<file path="src/rtl/cordic_mult_hs_if.sv">
// Handshake bundle for cordic_mult_hs: operand channel (in_valid/in_ready/a/b)
// and result channel (out_valid/out_ready/c/ovf).
interface cordic_mult_hs_if #(
    parameter int N = 16
);
    logic         in_valid;
    logic         in_ready;
    logic [N-1:0] a;
    logic [N-1:0] b;
    logic         out_valid;
    logic         out_ready;
    logic [N-1:0] c;
    logic         ovf;

    modport master (
        output in_valid, a, b, out_ready,
        input  in_ready, out_valid, c, ovf
    );

    modport slave (
        input  in_valid, a, b, out_ready,
        output in_ready, out_valid, c, ovf
    );
endinterface

</file>
<file path="src/rtl/cordic_mult_hs.sv">
// Sequential linear-CORDIC multiplier c = a*b with valid/ready handshakes and saturation.
// Define CORDIC_MULT_HS_ROUND_EN to carry G guard LSBs on y/z and round half up at the end.
module cordic_mult_hs #(
    parameter int N    = 16,
    parameter int ITER = N - 1,
    parameter int G    = 3
) (
    input  logic            clk,
    input  logic            rst,
    cordic_mult_hs_if.slave bus
);
`ifdef CORDIC_MULT_HS_ROUND_EN
    localparam int GB = G;
`else
    // G only matters when guard bits are carried.
    localparam int GB = 0 * G;
`endif
    localparam int XW = N + 1;
    localparam int YW = N + GB;
    localparam int ZW = N + 2 + GB;
    localparam int FW = N + 2;
    localparam int IW = $clog2(ITER + 1);

    localparam logic signed [FW-1:0] SAT_MAX = {3'b000, {(N-1){1'b1}}};
    localparam logic signed [FW-1:0] SAT_MIN = {3'b111, {(N-1){1'b0}}};

    typedef enum logic [1:0] {
        IDLE = 2'd0,
        RUN  = 2'd1,
        DONE = 2'd2
    } state_t;

    state_t                 state_r, state_s;
    logic signed [XW-1:0]   x_r, x_s;
    logic signed [YW-1:0]   y_r, y_s;
    logic signed [ZW-1:0]   z_r, z_s;
    logic        [IW-1:0]   i_r, i_s;
    logic        [N-1:0]    c_r, c_s;
    logic                   ovf_r, ovf_s;
    logic                   out_valid_r, out_valid_s;
    logic                   in_ready_r;
    logic signed [XW-1:0]   step_s;

    // Drops the guard bits (with round half up) so z lands in b's format.
    function automatic logic signed [FW-1:0] finalize(input logic signed [ZW-1:0] z);
`ifdef CORDIC_MULT_HS_ROUND_EN
        logic signed [ZW-1:0] t;
        t = z + (ZW'(1) << (G - 1));
        return t[ZW-1:G];
`else
        return z;
`endif
    endfunction

    // Clamps to the N-bit signed range; MSB of the result is the overflow flag.
    function automatic logic [N:0] saturate(input logic signed [FW-1:0] v);
        if (v > SAT_MAX) begin
            return {1'b1, 1'b0, {(N-1){1'b1}}};
        end else if (v < SAT_MIN) begin
            return {1'b1, 1'b1, {(N-1){1'b0}}};
        end else begin
            return {1'b0, v[N-1:0]};
        end
    endfunction

    // Next-state and datapath: load on accept, one CORDIC step per clock in RUN.
    always_comb begin
        state_s     = state_r;
        x_s         = x_r;
        y_s         = y_r;
        z_s         = z_r;
        i_s         = i_r;
        c_s         = c_r;
        ovf_s       = ovf_r;
        out_valid_s = out_valid_r;
        step_s      = XW'(1) << (N - 1 - int'(i_r));
        case (state_r)
            IDLE: begin
                if (bus.in_valid) begin
                    x_s     = XW'($signed(bus.a));
                    y_s     = YW'($signed(bus.b)) <<< GB;
                    z_s     = '0;
                    i_s     = '0;
                    state_s = RUN;
                end else begin
                    state_s = IDLE;
                end
            end
            RUN: begin
                if (!x_r[XW-1]) begin
                    x_s = x_r - step_s;
                    z_s = z_r + ZW'(y_r);
                end else begin
                    x_s = x_r + step_s;
                    z_s = z_r - ZW'(y_r);
                end
                y_s = y_r >>> 1;
                i_s = i_r + IW'(1);
                // The last step's result is captured straight into the output registers.
                if (i_r == IW'(ITER - 1)) begin
                    {ovf_s, c_s} = saturate(finalize(z_s));
                    out_valid_s  = 1'b1;
                    state_s      = DONE;
                end else begin
                    state_s = RUN;
                end
            end
            DONE: begin
                if (bus.out_ready) begin
                    out_valid_s = 1'b0;
                    state_s     = IDLE;
                end else begin
                    state_s = DONE;
                end
            end
            default: begin
                out_valid_s = 1'b0;
                state_s     = IDLE;
            end
        endcase
    end

    // State, datapath and output registers; rst discards any operation in flight.
    always_ff @(posedge clk or posedge rst) begin
        if (rst) begin
            state_r     <= IDLE;
            x_r         <= '0;
            y_r         <= '0;
            z_r         <= '0;
            i_r         <= '0;
            c_r         <= '0;
            ovf_r       <= 1'b0;
            out_valid_r <= 1'b0;
            in_ready_r  <= 1'b1;
        end else begin
            state_r     <= state_s;
            x_r         <= x_s;
            y_r         <= y_s;
            z_r         <= z_s;
            i_r         <= i_s;
            c_r         <= c_s;
            ovf_r       <= ovf_s;
            out_valid_r <= out_valid_s;
            in_ready_r  <= (state_s == IDLE);
        end
    end

    assign bus.in_ready  = in_ready_r;
    assign bus.out_valid = out_valid_r;
    assign bus.c         = c_r;
    assign bus.ovf       = ovf_r;
endmodule

</file>
<file path="src/flat_wrapper.sv">
// flat-port wrapper written by rule: the top's interface ports become plain ports
module cordic_mult_hs_flat 
#(
    parameter int N    = 16,
    parameter int ITER = N - 1,
    parameter int G    = 3
)
  (clk, rst, bus_in_valid, bus_a, bus_b, bus_out_ready, bus_in_ready, bus_out_valid, bus_c, bus_ovf);
  cordic_mult_hs_if #(.N(N)) bus_i ();
  input  logic clk;
  input  logic rst;
  input wire logic [$bits(bus_i.in_valid)-1:0] bus_in_valid;
  input wire logic [$bits(bus_i.a)-1:0] bus_a;
  input wire logic [$bits(bus_i.b)-1:0] bus_b;
  input wire logic [$bits(bus_i.out_ready)-1:0] bus_out_ready;
  output wire logic [$bits(bus_i.in_ready)-1:0] bus_in_ready;
  output wire logic [$bits(bus_i.out_valid)-1:0] bus_out_valid;
  output wire logic [$bits(bus_i.c)-1:0] bus_c;
  output wire logic [$bits(bus_i.ovf)-1:0] bus_ovf;
  assign bus_i.in_valid = bus_in_valid;
  assign bus_i.a = bus_a;
  assign bus_i.b = bus_b;
  assign bus_i.out_ready = bus_out_ready;
  assign bus_in_ready = bus_i.in_ready;
  assign bus_out_valid = bus_i.out_valid;
  assign bus_c = bus_i.c;
  assign bus_ovf = bus_i.ovf;
  cordic_mult_hs #(.N(N), .ITER(ITER), .G(G)) u_core (.clk(clk), .rst(rst), .bus(bus_i));
endmodule
</file>
<file path="config.mk">
export PLATFORM = ihp-sg13g2
export DESIGN_NAME = cordic_mult_hs_flat
export DESIGN_NICKNAME = d
export VERILOG_FILES = /design/src/rtl/cordic_mult_hs_if.sv /design/src/rtl/cordic_mult_hs.sv /design/src/flat_wrapper.sv
export SDC_FILE = /design/constraint.sdc
export NUM_CORES = 1
export LEC_CHECK = 0
export BUFFER_PORTS_ARGS = -buffer_cell sg13g2_buf_1
export CORE_AREA = 20 20 159 162
export DETAILED_ROUTE_END_ITERATION = 8
export DIE_AREA = 0 0 179 182
export GPL_ROUTABILITY_DRIVEN = 1
export PLACE_DENSITY_LB_ADDON = 0.08
export SLEW_MARGIN = 30
export SYNTH_ARGS = -nofsm -noshare
export SYNTH_HDL_FRONTEND = slang
export SYNTH_SLANG_ARGS = --single-unit
</file>
<file path="constraint.sdc">
create_clock -name clk -period 3.35 [get_ports clk]
set_input_delay 0.1675 -clock clk [delete_from_list [all_inputs] [get_ports clk]]
set_output_delay 0.1675 -clock clk [all_outputs]
set_load 0.01 [all_outputs]
</file>
Yosys cells after proc, flatten, opt, wreduce, memory -nomap -nowiden
Index checks and enable logic that the tools add are counted.
W data, S select, Z words.

storage, ports and cells
  flip-flop bits (word level) = 76
  output and inout port bits = 19
  logic and storage cells = 54

cells by class
  add/sub/neg operators = 6
  magnitude comparators = 2
  equal/unequal tests = 6
  shift-type cells = 1
  muxes and demuxes = 20
  bitwise gates (word level) = 2
  reductions and logical operators = 7

operators with widths
  cell                     count
  $mux W17                 4
  $mux W18                 3
  $pmux W18 S2             1
  $pmux W17 S2             1
  $pmux W16 S2             1
  $shl A1 B32 Y17 const A  1
  $add A18 B16 Y18         1
  $gt A18 B16 Y1 const B   1
  $lt A18 B16 Y1 const B   1
  $sub A18 B16 Y18         1
  $add A17 B17 Y17         1
  $sub A17 B17 Y17         1
  $mux W16                 1
  $pmux W4 S2              1
  $pmux W2 S3              1
  $reduce_and A3 Y1        2
  $sub A4 B4 Y5 const A    1
  $add A4 B1 Y4 const B    1
  $eq A4 B4 Y1 const B     1
  $logic_not A2 Y1         2
  $mux W2                  2
  $mux W4                  1
  $ne A2 B2 Y1 const B     2
  $reduce_and A2 Y1        2
  7 further kinds          10

Logic depth before layout (Yosys ltp)
Gate-level depths: netlist of run 1.

  depth after elaboration = 6
  mapped depth = 20

Worst setup path before layout of run 1
Ideal clock, no wire load.

  path type = reg-to-reg
  from = register u_core.y_r[1]
  to = register u_core.c_r[0] (netlist: u_core.bus.c[0])
  arrival = 2.254 ns
  slack = 0.968 ns
  cell stages (with the launch flop) = 19
  clock period less this slack = 2.382 ns
  cell sequence = dfrbpq_1 buf_16 or4_1 buf_8 nor4_2 o21ai_1 a21oi_1 nor4_1 nor4_2 a221oi_1 buf_4 o21ai_1 buf_4 nand2_2 a221oi_1 and3_1 buf_8 buf_16 a22oi_1

between the ends
  longest elaborated chain between the ends = 6
  elaborated cells between the ends (all ways) = 8
  classes of those cells = add/sub: 2; order compare: 2; mux: 4

ends and longest elaborated chain
  what                                                         RTL line                                    RTL
  start, declared                                              cordic_mult_hs.sv:35                        logic signed [YW-1:0] y_r, y_s;
  start signal, assigned                                       cordic_mult_hs.sv:138                       y_r <= y_s;
  $add A18 B16 Y18 / $sub A18 B16 Y18 (equally long branches)  cordic_mult_hs.sv:92, cordic_mult_hs.sv:95
  $mux W18 (*)                                                 cordic_mult_hs.sv:90                        if (!x_r[XW-1]) begin
  $mux W18 (*)                                                 cordic_mult_hs.sv:77                        case (state_r)
  $lt A18 B16 Y1                                               cordic_mult_hs.sv:59                        end else if (v < SAT_MIN) begin
  $mux W17                                                     cordic_mult_hs.sv:59
  $mux W17 (*)                                                 cordic_mult_hs.sv:57                        if (v > SAT_MAX) begin
  end signal, assigned                                         cordic_mult_hs.sv:141                       c_r <= c_s;
  end, declared                                                cordic_mult_hs.sv:38                        logic [N-1:0] c_r, c_s;

Mark *: on every way between the ends. The rest lies on a longest branch, timed or not. The select of a mux whose other input is x is not followed.
A chain may end at the register's enable or synchronous reset.

Final worst setup path of run 1
  from = register u_core.y_r[0]
  to = register u_core.c_r[5] (netlist: u_core.bus.c[5])

The elaborated chain is that of the path after synthesis.

==> results of run 1 <==
## cell usage in the layout, fill, tap and decap left out, types with 6 or more instances in the layout
cell and count:
buf_1 123, nor3_1 21, nor4_1 13, xor2_1 14, xnor2_1 50, nand4_1 6, nor2_1 71, or2_1 13
mux2_1 12, and3_1 9, a22oi_1 40, o21ai_1 96, inv_1 63, nand3_1 45, a221oi_1 19, buf_16 16
a21oi_1 54, nand2b_1 14, dfrbpq_1 76, nand2_1 82, a21o_1 18, or3_1 6, nor2b_1 18, and2_1 19
## cell families after synthesis
logic type                synth area share (%)
AOI/OAI and AO/OA                         19.7
xor gates and xnor gates                  7.96
buffers and inverters                     12.6
DFF                                       31.9
muxes                                     2.21
and+or+nand+nor                           25.7
## worst max path at each step
stage          slack (ns)              end  depth (start not counted)
2_1_floorplan        0.97  u_core.bus.c[0]                         18
3_3_place_gp         0.44  u_core.bus.c[4]                         14
3_5_place_dp         0.29  u_core.bus.c[0]                         14
4_1_cts              0.25  u_core.bus.c[5]                         14
5_1_grt              0.05  u_core.bus.c[5]                         14
6_report             0.29  u_core.bus.c[5]                         14
## sequential cells by signal, indices dropped and copies added (netlist names)
signal	flops
u_core.state_r	2
u_core.bus.in_ready	1
u_core.x_r	17
u_core.i_r	4
u_core.bus.out_valid	1
u_core.z_r	18
u_core.bus.c	16
u_core.y_r	16
u_core.bus.ovf	1
## area by class of cell
cell class / count / area [µm²]
repair buffers: 126 / 920
fillers: 1016 / 6640
multi-input cells: 643 / 6490
flip-flops and latches: 76 / 3720
clock inverters: 4 / 21.8
inverters: 61 / 336
clock buffers: 17 / 749
## Yosys cell counts, drive strengths merged
| library cell | n |
|---|---|
| a21o | 18 |
| a21oi | 54 |
| a221oi | 19 |
| a22oi | 40 |
| and2 | 19 |
| and3 | 9 |
| and4 | 4 |
| buf | 93 |
| dfrbpq | 76 |
| dlygate4sd2 | 1 |
| inv | 61 |
| mux2 | 14 |
| nand2 | 83 |
| nand2b | 14 |
| nand3 | 45 |
| nand3b | 3 |
| nand4 | 6 |
| nor2 | 72 |
| nor2b | 18 |
| nor3 | 24 |
| nor4 | 16 |
| o21ai | 96 |
| or2 | 15 |
| or3 | 7 |
| or4 | 3 |
| xnor2 | 50 |
| xor2 | 14 |
## per-layer routing
metal / track usage (%) / wire length [µm] / vias to the layer above
Metal5: 0 / 0 / -
Metal4: 0.136 / 1010 / 0
Metal3: 13.7 / 9210 / 208
Metal2: 24.6 / 12100 / 2750
Metal1: - / - / 3133
## worst reg2reg max path: stages (launching register included)
cell	delay [ns]
dfrbpq_1	0.21
or4_1	0.30
buf_1	0.15
o21ai_1	0.16
a221oi_1	0.11
o21ai_1	0.23
nor4_1	0.11
nor4_2	0.29
a221oi_1	0.26
o21ai_1	0.31
nand2_2	0.12
a221oi_1	0.16
and3_1	0.22
buf_1	0.19
a22oi_1	0.10
## stage by stage
step	area (µm²)	util (%)	setup slack [ns]	hold slack, ns
2_1_floorplan	11700	-	0.968	0.277
3_3_place_gp	11400	60.6	0.437	0.283
3_5_place_dp	11400	60.6	0.291	0.289
4_1_cts	12200	64.7	0.253	0.0339
5_1_grt	12200	64.8	0.0463	0.0482
6_report	12200	64.8	0.295	0.0470
## what timing repair did
item / in CTS / in global routing
gates resized for setup: 0 / 0
setup buffers: 0 / 4
endpoints found under the setup margin: 0 / 8
==> impl_metrics.tcl, run 1 <==
set metrics [dict create \
    path_clk_slew_ns 0.03 \
    timing.rr.end "u_core.bus.c[5]" \
    skew_ns 0.00818 \
    reg2regPathDepth 14 \
    antenna_found_initial 0 \
    gr-total-overflow 0 \
    initial_utilization_pct 61.9 \
    netlist.area_leader.share_pct 31.9 \
    syn_inst 874 \
    postSynthAreaPerCell_um2 13.4 \
    worst_setup_path_start_kind "flop" \
    whs_path_depth 3 \
    die_x_um 179 \
    drtAntennaViolNets 0 \
    grt_pass1_vias 5788 \
    crit_path_end_kind "flop" \
    wl_per_cell_um 24.1 \
    clock_path_buffers 2 \
    fin_nets 961 \
    cpLargestDelayFamily "compound AO/OA/AOI/OAI gates" \
    violations "max-fanout violations" \
    via_per_inst 6.57 \
    num_antenna_cells 0 \
    drive_above_1_share_pct 3.78 \
    path_cells "or4_1 > buf_1 > o21ai_1 > a221oi_1 > o21ai_1 > nor4_1 > nor4_2 > a221oi_1 > o21ai_1 > nand2_2 > a221oi_1 > and3_1 > buf_1 > a22oi_1" \
    drv_fanout 1 \
    wl_um 22300 \
    tapCellCount 0 \
    clock.fmax_mhz 327 \
    hp-start "bus_a[9]" \
    outcome "finished with violations" \
    drtIter0Drc 437 \
    drtPass1Iterations 4 \
    synth_top_area_cell "dfrbpq_1" \
    cp_slowest_stage_delay_ns 0.31 \
    finalWeightedCongestion 0.497 \
    instances_no_fill 927 \
    synth_area_leaders "dfrbpq_1, o21ai_1, xnor2_1, nand2_1, nor2_1" \
    cts_tree "built" \
    grt_setup_unrepaired "false" \
    worstPathRequired_ns 3.51 \
    std_cell_rows 36 \
    synth_cell_type_count 39 \
    synth_seq_area_share_pct 31.9 \
    fin_crit_sh_pct 91.2 \
    clock_latency_ns 0.30 \
    reg2reg_slack_ns 0.29 \
    die_area_um2 32600 \
    fin_crit_ns 3.06 \
    critPathKind "reg -> reg" \
    root_buffer "buf_8" \
    die_y_um 182 \
    reg2reg_from "u_core.y_r[0]" \
    clock-sinks 76 \
    synth_warnings 1 \
    core_um2 18900 \
    drc 0 \
    max_slew.worst_pin.slew_ns 0.384 \
    synth_nets 910 \
    finalSetupTns_ns 0 \
    h-tree-depth 4 \
    hold_class "in -> reg" \
    critPathMaxFanout 8 \
    worstPathArrival_ns 3.22 \
    synth_area_um2 11700 \
    numPortBuffers 54 \
    grt_pass1_wl_um 36200 \
    crit_start "u_core.y_r[0]" \
    num_vias 6091 \
    track_usage_pct 9.32 \
    io_pins 55 \
    drv_slew 0 \
    placedCellCount 902 \
    setup_violations 0 \
    slew-limit-headroom_pct 84.7 \
    whs_endpoint "u_core.x_r[9]" \
    hold_violations 0 \
    holdBufCountCts 0 \
    synth.ff_latch_count 76 \
    slowest_stage "o21ai_1" \
    numCtsBuffers 17 \
    grt_max_degree 17 \
    area_growth_pct 4.79 \
    dp_hpwl_um 17400 \
    maxCapViolCount 0 \
    cp.buffers_inverters 2 \
]
Power of run 1 is left out: the tool's default activity adds up to more than one toggle a clock period on the data nets, which glitch-free logic cannot reach.
==> run 2, diff against run 1 <==
- CORE_AREA: 20 20 159 162 -> 20 20 166 169
- DIE_AREA: 0 0 179 182 -> 0 0 186 189
- clock period: 3.35 -> 2.65 ns (I/O delays scaled with it)
==> impl_metrics.tcl, run 2 (same netlist as run 1, synthesis figures left out) <==
set metrics [dict create \
    outcome "finished with violations" \
    violations "max-fanout violations, negative setup slack" \
    std_cell_rows 38 \
    critPathKind "reg -> reg" \
    top_regs "u_core.z_r (18), u_core.x_r (17)" \
    drv_fanout 1 \
    largest_reg_flops 18 \
    setup_violations 2 \
    seqCellArea_um2 3730 \
    worstPathArrival_ns 2.83 \
    top_register "u_core.z_r" \
    grt_pass1_wl_um 36600 \
    dp_hpwl_um 18400 \
    hold_violations 0 \
    cts_tree "built" \
    root_buffer "buf_8" \
    max_slew.worst_pin.slew_ns 0.398 \
    worstPathRequired_ns 2.82 \
    antenna_found_initial 0 \
    cp.buffers_inverters 4 \
    clock_path_buffers 2 \
    worst_slack_ns -0.00746 \
    skew_ns 0.00657 \
    fin_crit_sh_pct 100 \
    numCtsBuffers 17 \
    cpLargestDelayFamily "compound AO/OA/AOI/OAI gates" \
    instances_no_fill 962 \
    track_usage_pct 8.87 \
    clock-sinks 76 \
    cp_slowest_stage_delay_ns 0.30 \
    fin_crit_ns 2.66 \
    io_pins 55 \
    critPathMaxFanout 8 \
    num_vias 6261 \
    wl_per_cell_um 24.3 \
    placedCellCount 921 \
    drtAntennaViolNets 0 \
    grt_setup_unrepaired "true" \
    num_antenna_cells 0 \
    worst_setup_path_start_kind "flop" \
    drc 0 \
    drtIter0Drc 390 \
    crit_top_cell "o21ai_1" \
    h-tree-depth 4 \
    finalWeightedCongestion 0.503 \
    multi_input_area_um2 6560 \
    gr-total-overflow 0 \
    die_x_um 186 \
    area_growth_pct 8.27 \
    drtPass1Iterations 4 \
    grt_pass1_vias 5874 \
    tapCellCount 0 \
    crit_path_end_kind "flop" \
    final_cell_mix "buf_1, o21ai_1, nand2_1" \
    die_y_um 189 \
    path_clk_slew_ns 0.03 \
    initial_utilization_pct 55.9 \
    hold_class "in -> reg" \
    grt_max_degree 17 \
    slew-limit-headroom_pct 84.1 \
    core_um2 20900 \
    via_per_inst 6.51 \
    slowest_stage "or4_1" \
    maxCapViolCount 0 \
    clock_latency_ns 0.30 \
    drv_slew 0 \
    path_cells "or4_1 > buf_8 > o21ai_1 > a221oi_1 > o21ai_1 > nor4_2 > nor4_2 > a221oi_1 > o21ai_1 > buf_1 > o21ai_1 > o21ai_1 > buf_2 > buf_4 > nand3_1 > a22oi_1" \
    drive_above_1_share_pct 5.82 \
    wl_um 23300 \
    numPortBuffers 54 \
    fin_nets 996 \
    clock.fmax_mhz 376 \
    final_common_cell "buf_1" \
    die_area_um2 35200 \
    fillers 1149 \
]
run 2: repair_timing:
item / in CTS / in global routing
resized for setup: 0 / 22
setup buffers: 0 / 20
endpoints found under the setup margin: 0 / 24
hold buffers: 1 / 0
endpoints found under the hold margin: 1 / 0
run 2: worst paths after layout:
check	slack, ns	cells past startpoint	from	to
worst min register to register	0.29	2	u_core.bus.c[10]	u_core.bus.c[10]
worst max register to register	-0.007	16	u_core.y_r[0]	u_core.bus.c[0]
worst max-delay path	-0.007	16	u_core.y_r[0]	u_core.bus.c[0]
worst min-delay path	0.02	3	bus_a[15]	u_core.x_r[15]
max in group asynchronous	1.80	5	rst	u_core.y_r[3]
min in group asynchronous	0.30	3	rst	u_core.x_r[8]
run 2: metal layers:
| layer | track usage (%) | wire length [µm] | up-vias |
|---|---|---|---|
| Metal5 | 0 | 13 | - |
| Metal3 | 13.1 | 9470 | 220 |
| Metal1 | - | - | 3203 |
| Metal4 | 0.464 | 1370 | 2 |
| Metal2 | 22.9 | 12500 | 2836 |
run 2: cell type report:
cell class | instances | area share (%)
Multi-Input combinational cell | 643 | 51.9
Timing Repair Buffer | 161 | 9.87
Clock buffer | 17 | 5.93
Clock inverter | 4 | 0.172
Inverter | 61 | 2.66
Sequential cell | 76 | 29.5
run 2: stage by stage:
step	setup slack (ns)	TNS, ns	hold WS, ns	utilization [%]	instance area, µm²
after floorplan	0.268	0	0.242	-	11700
after global placement	0.141	0	0.284	55.4	11600
after detailed placement	0.00700	0	0.287	55.4	11600
after CTS	0.00860	0	0.00909	59.2	12400
after global routing	-0.159	-2.13	0.00311	60.5	12600
final	-0.00746	-0.0145	0.0186	60.5	12600
run 2: worst reg2reg max path, delay by kind of cell, from the launching register on:
family / cells / stage delay (ns)
AO/OA/AOI/OAI: 8 / 1.12
buffers and inverters: 4 / 0.50
flip-flops: 1 / 0.20
AND/OR/NAND/NOR: 4 / 0.72
Power of run 2 is left out for the same reason.
==> run 3, diff against run 2 <==
- CORE_AREA: 20 20 166 169 -> 18 18 164 167
- DIE_AREA: 0 0 186 189 -> 0 0 182 185
- PLACE_DENSITY: default -> 0.78
- PLACE_DENSITY_LB_ADDON: 0.08 -> default
==> impl_metrics.tcl, run 3 (same netlist as run 1, synthesis figures left out) <==
set metrics [dict create \
    track_usage_pct 9.12 \
    largest_reg_flops 18 \
    dp_hpwl_um 17200 \
    numPortBuffers 54 \
    die_y_um 185 \
    holdBufCountCts 0 \
    violations "max-fanout violations" \
    drtPass1Iterations 7 \
    hp-start "bus_a[9]" \
    multi_input_area_um2 6530 \
    antenna_found_initial 0 \
    max_slew.worst_pin.slew_ns 0.445 \
    fin_crit_sh_pct 95.4 \
    cp_slowest_stage_delay_ns 0.24 \
    die_x_um 182 \
    grt_pass1_wl_um 36500 \
    cpLargestDelayFamily "simple AND/OR/NAND/NOR gates" \
    clock-sinks 76 \
    final_cell_mix "buf_1, o21ai_1, nand2_1" \
    root_buffer "buf_8" \
    slew-limit-headroom_pct 82.3 \
    cts_tree "built" \
    drive_above_1_share_pct 5.03 \
    finish.instance_area_um2 12500 \
    worst_setup_path_start_kind "flop" \
    slowest_stage "or4_1" \
    hold_violations 0 \
    wl_um 22600 \
    crit_path_end_kind "flop" \
    numCtsBuffers 17 \
    core_um2 21400 \
    critPathKind "reg -> reg" \
    top_register "u_core.z_r" \
    num_vias 6187 \
    reg2regPathDepth 16 \
    clock_latency_ns 0.30 \
    outcome "finished with violations" \
    path_cells "or4_1 > buf_2 > buf_1 > nor4_1 > a221oi_1 > o21ai_1 > nor4_1 > nor4_2 > a221oi_1 > o21ai_1 > buf_2 > nand2_2 > a221oi_1 > and3_1 > buf_2 > a22oi_1" \
    skew_ns 0.0220 \
    timing.rr.end "u_core.bus.c[8]" \
    die_area_um2 33700 \
    final_common_cell "buf_1" \
    maxCapViolCount 0 \
    fin_crit_ns 2.53 \
    fin_nets 988 \
    grt_max_degree 17 \
    critPathMaxFanout 8 \
    whs_path_depth 3 \
    clock.fmax_mhz 396 \
    place_area_um2 11600 \
    seqCellArea_um2 3720 \
    drtAntennaViolNets 0 \
    clock_path_buffers 2 \
    fillers 1220 \
    num_antenna_cells 0 \
    h-tree-depth 4 \
    worstPathArrival_ns 2.70 \
    cp.buffers_inverters 4 \
    grt_pass1_vias 5909 \
    path_clk_slew_ns 0.03 \
    worstPathRequired_ns 2.82 \
    top_regs "u_core.z_r (18), u_core.x_r (17)" \
    area_growth_pct 7.04 \
    hold_class "in -> reg" \
    std_cell_rows 39 \
    tapCellCount 0 \
    drv_slew 0 \
    whs_endpoint "u_core.x_r[9]" \
    reg2reg_from "u_core.y_r[0]" \
    io_pins 55 \
    setup_violations 0 \
    initial_utilization_pct 54.5 \
    drtIter0Drc 363 \
    wl_per_cell_um 23.6 \
    drc 0 \
    drv_fanout 1 \
    final_util_pct 58.3 \
    reg2reg_slack_ns 0.12 \
    gr-total-overflow 0 \
    finalWeightedCongestion 0.461 \
    via_per_inst 6.49 \
]
run 3: cell count changes in the layout (fill, tap and decap cells not counted), moves of 2 or more:
cell | previous run | this run
buf_2 | 5 | 9
dfrbpq_2 | 3 | 0
dfrbpq_1 | 73 | 76
nor4_1 | 8 | 10
buf_1 | 149 | 142
buf_8 | 3 | 1
buf_4 | 4 | 2
nor4_2 | 8 | 6
run 3: repair_timing:
item | 4_1_cts | 5_1_grt
resized for setup | 0 | 7
setup endpoints to repair | 0 | 19
setup buffers | 0 | 12
hold endpoints to repair | 0 | 0
run 3: worst register-to-register path, stage delays in order, from the launching register on:
cell and delay, ns:
dfrbpq_1 0.21, or4_1 0.24, buf_2 0.12, buf_1 0.08, nor4_1 0.14, a221oi_1 0.08
o21ai_1 0.20, nor4_1 0.10, nor4_2 0.19, a221oi_1 0.14, o21ai_1 0.13, buf_2 0.13
nand2_2 0.07, a221oi_1 0.15, and3_1 0.21, buf_2 0.15, a22oi_1 0.08
run 3: layout make-up:
type	count	share of cell area, %
clock buffer	17	6.00
clock inverter	4	0.174
inverter	61	2.69
multi-input combinational	643	52.2
sequential	76	29.8
timing repair buffer	153	9.13
run 3: worst max-delay path by stage:
| stage | from | slack [ns] | cells past startpoint | endpoint |
|---|---|---|---|---|
| finish | u_core.y_r[0] | 0.12 | 16 | u_core.bus.c[8] |
| floorplan | u_core.y_r[1] | 0.27 | 18 | u_core.bus.c[0] |
| detailed placement | u_core.y_r[0] | 0.10 | 13 | u_core.bus.c[8] |
| global placement | u_core.y_r[0] | 0.15 | 13 | u_core.bus.c[2] |
| CTS | u_core.y_r[0] | 0.1 | 14 | u_core.bus.c[8] |
| global route | u_core.y_r[0] | -0.03 | 15 | u_core.bus.c[10] |
run 3: through the flow:
step,hold slack [ns],setup TNS (ns),setup WS (ns),instances
2_1_floorplan,0.242,0,0.268,874
3_3_place_gp,0.283,0,0.151,921
3_5_place_dp,0.286,0,0.100,921
4_1_cts,0.00840,0,0.0954,942
5_1_grt,0.0136,-0.289,-0.0328,954
6_report,0.0299,0,0.123,954
run 3: routing by layer:
layer / vias to the layer above / GRT usage [%] / wire [µm]
Metal1: 3190 / - / -
Metal3: 194 / 13.3 / 9350
Metal2: 2797 / 24.3 / 11900
Metal5: - / 0 / 31
Metal4: 6 / 0.397 / 1230
Power of run 3 is left out for the same reason.
